**src/rtl/odd_count_checker_sat_counter.sv**
```systemverilog
// Saturating event counter; a same-cycle clear wins over an increment.
module sat_counter #(
    parameter int WIDTH = 8
) (
    input  logic             clk,
    input  logic             reset,
    input  logic             clr,
    input  logic             inc,
    output logic [WIDTH-1:0] q
);

    always_ff @(posedge clk or posedge reset) begin
        if (reset) begin
            q <= '0;
        end else if (clr) begin
            q <= '0;
        end else if (inc && (q != '1)) begin
            q <= q + 1'b1;
        end
    end

endmodule

```
**config.mk**
```make
export PLATFORM = asap7
export DESIGN_NAME = sat_counter
export DESIGN_NICKNAME = d
export VERILOG_FILES = /design/src/rtl/odd_count_checker_sat_counter.sv
export SDC_FILE = /design/constraint.sdc
export NUM_CORES = 1
export LEC_CHECK = 0
export BUFFER_PORTS_ARGS = -buffer_cell BUFx2_ASAP7_75t_R
export CELL_PAD_IN_SITES_DETAIL_PLACEMENT = 2
export CELL_PAD_IN_SITES_GLOBAL_PLACEMENT = 2
export CORE_MARGIN = 1.5
export CORE_UTILIZATION = 25
export CORNER = TC
export CTS_CLUSTER_DIAMETER = 50
export CTS_CLUSTER_SIZE = 14
export DETAILED_ROUTE_END_ITERATION = 6
export PLACE_DENSITY = 0.62
export SLEW_MARGIN = 20
export SYNTH_ARGS = -nofsm -noshare
export SYNTH_HDL_FRONTEND = slang
export SYNTH_SLANG_ARGS = --single-unit
```
**constraint.sdc**
```tcl
# times in ps, capacitances in fF
create_clock -name clk -period 430 [get_ports clk]
set_input_delay 21.5 -clock clk [delete_from_list [all_inputs] [get_ports clk]]
set_output_delay 21.5 -clock clk [all_outputs]
set_load 0.5 [all_outputs]
```
Word-level counts from Yosys, hierarchy flattened
Index checks and enable logic that the tools add are counted.

storage, ports and cells
  word-level logic and storage cells = 7
  latch bits = 0
  input bits = 4
  bits in writable memories = 0
  bits in read-only memories = 0
  register bits = 8
  memories = 0

cells by class
  multiply operators = 0
  add/sub/neg operators = 1
  shift-type cells = 0
  bitwise gates (word level) = 0
  $lt $le $gt $ge = 0
  reductions and logical operators = 2
  multiplexer cells = 2
  eq/ne operators = 1
  div/mod/pow operators = 0

operators with widths
  operator                                      count
  2-to-1 mux 8 bit                              2
  adder 8 x 1 -> 8 bit, second input constant   1
  inequality test 8 bit, second input constant  1
  nonzero test 2 bit                            1
  logical AND 1 bit                             1

Logic depth before layout (Yosys ltp)
Gate-level depths: netlist of run 1.

  word-level depth = 4
  gate-level depth with buffers = 5
  gate-level depth less buffers = 4

Least setup slack after synthesis of run 1
No wires, ideal clock.

  kind = register to register
  start = register q[0]
  end = register q[6]
  slack = 187.3 ps
  data arrival time = 234.2 ps
  buffers on the path = 0
  stages on the path, launching flop included = 5
  period minus slack after synthesis = 242.7 ps
  cell sequence = DFFASRHQNx1 OR4x1 OR2x2 OR5x1 OA211x2

between the ends
  word-level cells in the longest chain between the ends = 3
  elaborated cells between the ends (all ways) = 6
  classes of those cells = add/sub: 1; eq/ne: 1; mux: 2; reduce/logical: 2

RTL lines
  item                                                                  line    RTL
  start: declaration                                                    9       output logic [WIDTH-1:0] q
  start signal: assignment                                              18      q <= q + 1'b1;
  adder 8 x 1 -> 8 bit / inequality test 8 bit (equally long branches)  18, 17
  2-to-1 mux 8 bit / logical AND 1 bit (equally long branches)          17      end else if (inc && (q != '1)) begin
  2-to-1 mux 8 bit / nonzero test 2 bit (equally long branches)         -

Several ways; a longest one is shown, not always the timed one. The select of a mux whose other input is x is not followed.
A chain may end at the register's enable or synchronous reset.

Worst setup path after layout of run 1
Ends and elaborated chain as after synthesis.

==> flow_summary.yaml, run 1 <==
synth:
  syn_area_per_cell_um2: 0.134
  synth_cells: 46
  synth-seq-area-share_pct: 49.3
  yosysWarnings: 1
  ys_ff_latch: 8
  synth.distinct_cells: 16
  synthesis.area_um2: 6.15
floorplanning:
  core_area_um2: 22.6
  die_h_um: 7.96
  die_w_um: 7.96
  rows: 17
  start_util_pct: 27.3
  dieArea_um2: 63.4
  io_pins: 12
route:
  routed_wirelength_um: 154
  first_pass_iters: 3
  drc: 0
  dr_total_vias: 498
  postRouteAntennaNets: 0
  viasPerCell: 4.88
  avgRoutedWirePerCell_um: 1.51
  drt_iter0_drc: 20
run:
  maxCapViolCount: 0
sta:
  hold_ws_ps: 7.22
  hold_viol: 0
  slew_headroom_pct: 77.5
  max_freq_mhz: 3910
  setup_viol: 0
  fin_crit_ps: 256
  rsz0062_at_grt: "no"
  fin_skew_ps: 1.92
  fin_tns_setup_ps: 0
  setup_ws_ps: 174
  min_period_over_period_pct: 59.4
  drv_slew: 0
  tightest_slew_ps: 72.0
worst_setup_path:
  cp-end-kind: "flop"
  cp_max_fo: 5
  crit_type: "reg -> reg"
  worstPathArrival_ps: 288
  start_kind: "flop"
  critPathRequiredTime_ps: 463
cts:
  cts_buffers: 3
  numClockSinks: 8
  cts_setup_buffers: 0
  ctsRootBufferMaster: "BUFx2"
  cts_tree: "done"
  cts.clk_slew.worst_paths_ps: 16
  clk_latency_ps: 38
  htreeDepth: 1
  clockBufferDepth: 2
run_status:
  status: "complete, no violations"
placed_design:
  hpwl_um: 121
  dp_cells: 97
  dp_slack_ps: 180
  place_congestion: 0.490
  portBuffers: 11
cells_and_area:
  final_cell_mix: "BUFx2, INVx1, DFFASRHQNx1, TIEHIx1, OR4x1"
  largest_register: "q"
  drive_gt1_share_pct: 32.4
  fill_cells: 154
  fin_cells: 102
  largest_reg_flops: 8
  syn2layout_area_growth_pct: 38.9
  antennaDiodeCount: 0
  nNetsFinal: 74
  reg_top3: "q: 8 flops"
  layout_commonest_cell: "BUFx2"
grt:
  grt_pass1_vias: 531
  grt_most_used_layer: "M2"
  grt_usage_pct: 3.43
  m2_usage_pct: 6.60
  grt_start_max_net_pins: 9
  m4_usage_pct: 1.96
  grt_pass1_wl_um: 249
  grt-ovfl-total: 0
  use_m3_pct: 6.27
power:
  power_density_nw_per_um2: 3910
  ir_worst_vdd_mv: 0.958
  p_leak_nw: 5.52
min_path:
  hp-class: "in -> reg"
final timing paths:
check	from	to	slack (ps)	cells after the start
worst max-delay path	q[0]	q[6]	174	4
worst min-delay path	clr	q[7]	7	3
worst max register to register	q[0]	q[6]	174	4
worst min register to register	q[7]	q[7]	62	1
max in group asynchronous	reset	q[7]	400	3
min in group asynchronous	reset	q[2]	12	3
final cells by class:
type                            instances  area (um2)  share of cell area (%)
Tap cell                               34       0.991                    11.6
Sequential cell                         8        3.03                    35.5
Clock buffer                            3       0.219                    2.56
Inverter                               11       0.481                    5.63
Timing Repair Buffer                   13       0.948                    11.1
Multi-Input combinational cell         25        2.52                    29.5
Tie cell                                8       0.350                    4.10
what timing repair did:
item                                   CTS  global route
resized for setup                        0             0
setup endpoints to repair                0             0
endpoints found under the hold margin    9             0
hold buffers                             2             0
report_power, final:
group	leakage, nW	internal (mW)	switching (mW)
clock network	0.205	0.00715	0.00785
logic	4.16	0.00190	0.00282
registers	1.15	0.0132	0.000545
total	5.52	0.0222	0.0112
synth_stat cells:
library cell	count	share of area (%)
INVx1	11	7.8
DFFASRHQNx1	8	49
OR4x1	5	8.3
AND3x1	4	5.7
OA211x2	3	5.7
AO21x1	2	2.8
OA21x2	2	3.3
OAI21x1	2	3.8
OR3x1	2	2.8
AND5x1	1	1.9
AOI21x1	1	1.9
BUFx2	1	1.2
NAND2x1	1	1.4
OR2x2	1	1.4
OR5x1	1	1.9
TIEHIx1	1	0.71
cells by family (layout without fill, tap and decap cells):
group	count (synthesis)	count (layout)	share of synthesized area (%)
flops	8	8	49.3
simple gates	15	15	23.5
buf+inv	12	27	9.00
compound gates	10	10	17.5
other cells	1	8	0.711
critical path, stage by stage (launching register included):
cell	delay, ps
DFFASRHQNx1	74
OR4x1	55
OR2x2	36
OR5x1	48
OA211x2	37
metal layers:
metal  vias up  routed length [um]  share of wire [%]
M1         196                   -                  -
M2         274                  63                 41
M3          19                  68                 44
M4           9                  12                7.8
M5           0                   9                5.8
M6           0                   0                  0
M7           -                   0                  0
stage by stage:
stage	utilization, %	power (mW)	cell area [um2]
after floorplan	-	0.0168	6.46
after global placement	36.3	0.0184	8.18
after detailed placement	36.3	0.0185	8.18
after global routing	37.9	0.0348	8.54
after CTS	37.9	0.0336	8.54
final	37.9	0.0334	8.54
(Power assumes the default switching activity.)
==> run 2, diff against run 1 <==
--- a/config.mk
+++ b/config.mk
@@ -14,7 +14,7 @@
 export CTS_CLUSTER_DIAMETER = 50
 export CTS_CLUSTER_SIZE = 14
 export DETAILED_ROUTE_END_ITERATION = 6
-export PLACE_DENSITY = 0.62
+export PLACE_DENSITY = 0.64
 export SLEW_MARGIN = 20
 export SYNTH_ARGS = -nofsm -noshare
 export SYNTH_HDL_FRONTEND = slang
==> constraint.sdc (replaced) <==
# times in ps, capacitances in fF
create_clock -name clk -period 230 [get_ports clk]
set_input_delay 11.5 -clock clk [delete_from_list [all_inputs] [get_ports clk]]
set_output_delay 11.5 -clock clk [all_outputs]
set_load 0.5 [all_outputs]
==> run 2 against run 1 <==
Against the previous run: largest power group unchanged; critical path type unchanged; setup slack lost 170 ps; critical path depth is the same; critical endpoint unchanged; clock-buffer cell count is the same; first-iteration DRC count shrank 20%; hold slack lost 3.9 ps; fmax grew 14%; design area grew 11%; combinational power grew 140%.
==> flow_summary.yaml, run 2 (same netlist as run 1, synthesis figures left out) <==
cts:
  cts_buffers: 3
  clockBufferDepth: 2
  ctsRootBufferMaster: "BUFx2"
  cts.clk_slew.worst_paths_ps: 16
  cts_tree: "done"
  numClockSinks: 8
  htreeDepth: 1
  clk_latency_ps: 38
placed_design:
  portBuffers: 11
  dp_slack_ps: 0.820
  hpwl_um: 126
  place_congestion: 0.466
grt:
  grt_usage_pct: 3.47
  m2_usage_pct: 6.79
  grt-ovfl-total: 0
  use_m3_pct: 6.58
  grt_pass1_wl_um: 257
  grt_start_max_net_pins: 9
  grt_most_used_layer: "M2"
  m4_usage_pct: 0.948
  grt_pass1_vias: 547
run_status:
  status: "complete, no violations"
worst_setup_path:
  slowest_delay_ps: 62
  endpoint: "q[6]"
  setup.worst_path.start: "q[2]"
  crit_slowest_cell: "DFFASRHQNx1"
  critPathRequiredTime_ps: 262
  rr_endpoint: "q[6]"
  rrSetupSlack_ps: 5
  cp_max_fo: 3
  path_cells: "OR4x1 > OR2x2 > OR5x1 > OA211x2"
  crit_type: "reg -> reg"
  cp-end-kind: "flop"
  r2r_cells: 4
  r2r_start: "q[2]"
  worstPathArrival_ps: 257
  start_kind: "flop"
power:
  ir_worst_vdd_mv: 1.61
  total_power_mw: 0.0638
  p_leak_nw: 7.46
  power_density_nw_per_um2: 6740
floorplanning:
  die_w_um: 7.96
  dieArea_um2: 63.4
  die_h_um: 7.96
  rows: 17
  core_area_um2: 22.6
  io_pins: 12
  start_util_pct: 27.3
cells_and_area:
  nNetsFinal: 84
  drive_gt1_share_pct: 41.0
  largest_reg_flops: 8
  syn2layout_area_growth_pct: 53.8
  final_cell_mix: "BUFx2, INVx1, BUFx3, DFFASRHQNx1, TIEHIx1"
  antennaDiodeCount: 0
  fill_cells: 160
  reg_top3: "q: 8 flops"
  layout_commonest_cell: "BUFx2"
  largest_register: "q"
sta:
  rsz0062_at_grt: "yes"
  tightest_slew_ps: 71.5
  setup_ws_ps: 5.19
  drv_slew: 0
  setup_viol: 0
  fin_crit_ps: 225
  min_period_over_period_pct: 97.7
  slew_headroom_pct: 77.7
  max_freq_mhz: 4450
  fin_skew_ps: 2.17
  hold_viol: 0
  hold_ws_ps: 3.29
min_path:
  hp-class: "in -> async"
route:
  avgRoutedWirePerCell_um: 1.37
  first_pass_iters: 2
  dr_total_vias: 544
  wl_m2_um: 65
  drc: 0
  viasPerCell: 4.86
  routed_wirelength_um: 153
  drt_iter0_drc: 16
  dr_wl_m4_um: 7
  postRouteAntennaNets: 0
  dr_wl_m3_um: 71
run:
  maxCapViolCount: 0
run 2: stage by stage:
step / std cells / instance area, um2 / utilization [%] / setup TNS (ps)
finish: 112 / 9.46 / 42.0 / 0
global placement: 105 / 8.94 / 39.6 / 0
detailed placement: 105 / 8.94 / 39.6 / 0
CTS: 112 / 9.46 / 42.0 / 0
global route: 112 / 9.46 / 42.0 / -0.470
floorplan: 53 / 6.46 / - / -9.94
run 2: worst min-delay path by stage:
stage,start,to,cells past startpoint
floorplan,clr,q[7],1
global placement,clr,q[7],2
detailed placement,clr,q[7],2
CTS,reset,q[6],3
global route,reset,q[6],3
finish,reset,q[6],3
run 2: area by class of cell:
type	count	area, um2	share of cell area [%]
tie	8	0.350	3.70
timing repair buffer	23	1.87	19.7
sequential	8	3.03	32.0
multi-input combinational	25	2.52	26.7
inverter	11	0.481	5.08
tap	34	0.991	10.5
clock buffer	3	0.219	2.31
run 2: power breakdown:
group	switching [mW]	total [mW]	internal (mW)
combinational	0.00613	0.0114	0.00522
sequential	0.000503	0.0251	0.0246
clock	0.0139	0.0273	0.0133
total	0.0206	0.0638	0.0432
run 2: timing repair:
action / in CTS / in global routing
hold endpoints to repair: 9 / 0
endpoints found under the setup margin: 1 / 2
gates cloned: 0 / 0
resized for setup: 0 / 0
setup buffers: 1 / 0
pin swaps: 2 / 6
hold buffers: 3 / 0
run 2: worst max-delay path: cells and delay by family, from the launching register on:
family / cells / cell delay, ps
simple gates: 3 / 121
flops: 1 / 62
compound gates: 1 / 36
run 2: routing by layer:
layer  up-vias  part of all wire, %
M4          11                  4.6
M5           0                  5.9
M3          19                   46
M1         216                    -
M7           -                    0
M6           0                    0
M2         298                   42
==> run 3, diff against run 2 <==
--- a/config.mk
+++ b/config.mk
@@ -8,7 +8,6 @@
 export BUFFER_PORTS_ARGS = -buffer_cell BUFx2_ASAP7_75t_R
 export CELL_PAD_IN_SITES_DETAIL_PLACEMENT = 2
 export CELL_PAD_IN_SITES_GLOBAL_PLACEMENT = 2
-export CORE_MARGIN = 1.5
 export CORE_UTILIZATION = 25
 export CORNER = TC
 export CTS_CLUSTER_DIAMETER = 50
==> run 3 against run 2 <==
Against the previous run: combinational power grew 5%; die area decreased by 24%; sequential share of layout area down 0.86 points; flip-flop and latch count did not move; global-route usage is 1.3 points higher; clock-buffer cell count unchanged; non-clock buffer count increased by 3; setup slack got worse by 2.5 ps; first-iteration DRC count decreased by 81%; largest cell class unchanged; clock power down 1%; sequential power about the same.
==> flow_summary.yaml, run 3 (same netlist as run 1, synthesis figures left out) <==
cells_and_area:
  layout_commonest_cell: "BUFx2"
  fill_cells: 168
  post-route-util_pct: 40.7
  final_cell_mix: "BUFx2, BUFx3, INVx1"
  drive_gt1_share_pct: 43.2
  reg_top3: "q: 8 flops"
  nNetsFinal: 87
  syn2layout_area_growth_pct: 58.1
  antennaDiodeCount: 0
  largest_register: "q"
  largest_reg_flops: 8
cts:
  cts_tree: "done"
  numClockSinks: 8
  htreeDepth: 1
  cts_resized: 0
  ctsRootBufferMaster: "BUFx2"
  cts.clk_slew.worst_paths_ps: 15
  cts_buffers: 3
  clockBufferDepth: 2
  clk_latency_ps: 38
worst_setup_path:
  critPathRequiredTime_ps: 250
  rr_endpoint: "q[4]"
  cp-end-kind: "flop"
  crit_type: "reg -> reg"
  rrSetupSlack_ps: 3
  start_kind: "flop"
  r2r_start: "q[1]"
  r2r_cells: 5
  worstPathArrival_ps: 247
  cp_max_fo: 6
sta:
  max_freq_mhz: 4400
  fin_tns_setup_ps: 0
  rsz0062_at_grt: "yes"
  fin_crit_ps: 227
  hold_viol: 0
  hold_ws_ps: 3.97
  setup_ws_ps: 2.70
  fin_skew_ps: 2.05
  drv_slew: 0
  min_period_over_period_pct: 98.8
  setup_viol: 0
  tightest_slew_ps: 71.6
  slew_headroom_pct: 77.6
grt:
  grt_pass1_vias: 607
  grt-ovfl-total: 0
  grt_usage_pct: 4.73
  grt_start_max_net_pins: 9
  grt_pass1_wl_um: 279
placed_design:
  place_congestion: 0.458
  dp_slack_ps: -4.13
  portBuffers: 11
  hpwl_um: 127
run_status:
  status: "complete, no violations"
route:
  avgRoutedWirePerCell_um: 1.38
  first_pass_iters: 2
  drc: 0
  drt_iter0_drc: 3
  postRouteAntennaNets: 0
  routed_wirelength_um: 162
  viasPerCell: 4.85
  dr_total_vias: 568
floorplanning:
  die_w_um: 6.96
  die_h_um: 6.96
  rows: 18
  io_pins: 12
  start_util_pct: 25.8
  core_area_um2: 23.9
  dieArea_um2: 48.4
min_path:
  hp-class: "in -> async"
power:
  p_leak_nw: 7.83
  power_density_nw_per_um2: 6580
  ir_worst_vdd_mv: 1.47
run:
  maxCapViolCount: 0
## run 3: changes by cell type in the layout (fill, tap and decap cells not counted), sizes merged
cell | before | now
BUF | 26 | 29
## run 3: layer usage
metal  up-vias  global-route usage [%]  routed length, um
M1         222                       -                  -
M2         309                    9.69                 69
M3          25                    8.54                 71
M4          12                    1.87                 10
M5           0                    3.39                 10
M6           0                       0                  0
M7           -                       0                  0
## run 3: through the flow
stage                     std cells  power [mW]  area (um2)
after global routing            117      0.0673        9.72
after detailed placement        109      0.0369        9.11
final                           117      0.0640        9.72
after CTS                       117      0.0650        9.72
after global placement          109      0.0368        9.11
after floorplan                  53      0.0313        6.46
## run 3: area by class of cell
type                    instances  area (um2)  area share, %
inverters                      11       0.481           4.95
tie cells                       8       0.350           3.60
multi-input cells              25        2.52           25.9
well taps                      36        1.05           10.8
clock buffers                   3       0.219           2.25
repair buffers                 26        2.07           21.3
flip-flops and latches          8        3.03           31.2
## run 3: critical path: stages (launching register included)
cell and delay (ps):
DFFASRHQNx1 62, OR4x1 48, BUFx3 24, OAI21x1 26, OR3x1 25, AND3x1 24
## run 3: where the power goes
part / switching [mW] / leakage (nW) / internal (mW)
Sequential: 0.000473 / 1.15 / 0.0247
Combinational: 0.00635 / 6.47 / 0.00562
Clock: 0.0136 / 0.205 / 0.0133
## run 3: how the worst max path moves through the flow
| stage | from | to | slack (ps) | cells after the start |
|---|---|---|---|---|
| after floorplan | q[0] | q[6] | -10 | 4 |
| after global placement | q[1] | q[6] | -2 | 4 |
| after detailed placement | q[1] | q[6] | -4 | 4 |
| after CTS | q[0] | q[6] | 3 | 4 |
| after global routing | q[1] | q[5] | -4 | 5 |
| final | q[1] | q[4] | 3 | 5 |
## run 3: timing repair
item	in CTS	in global routing
pin swaps	1	8
endpoints found under the setup margin	1	5
hold buffers	3	0
setup buffers	2	0
hold endpoints to repair	9	0
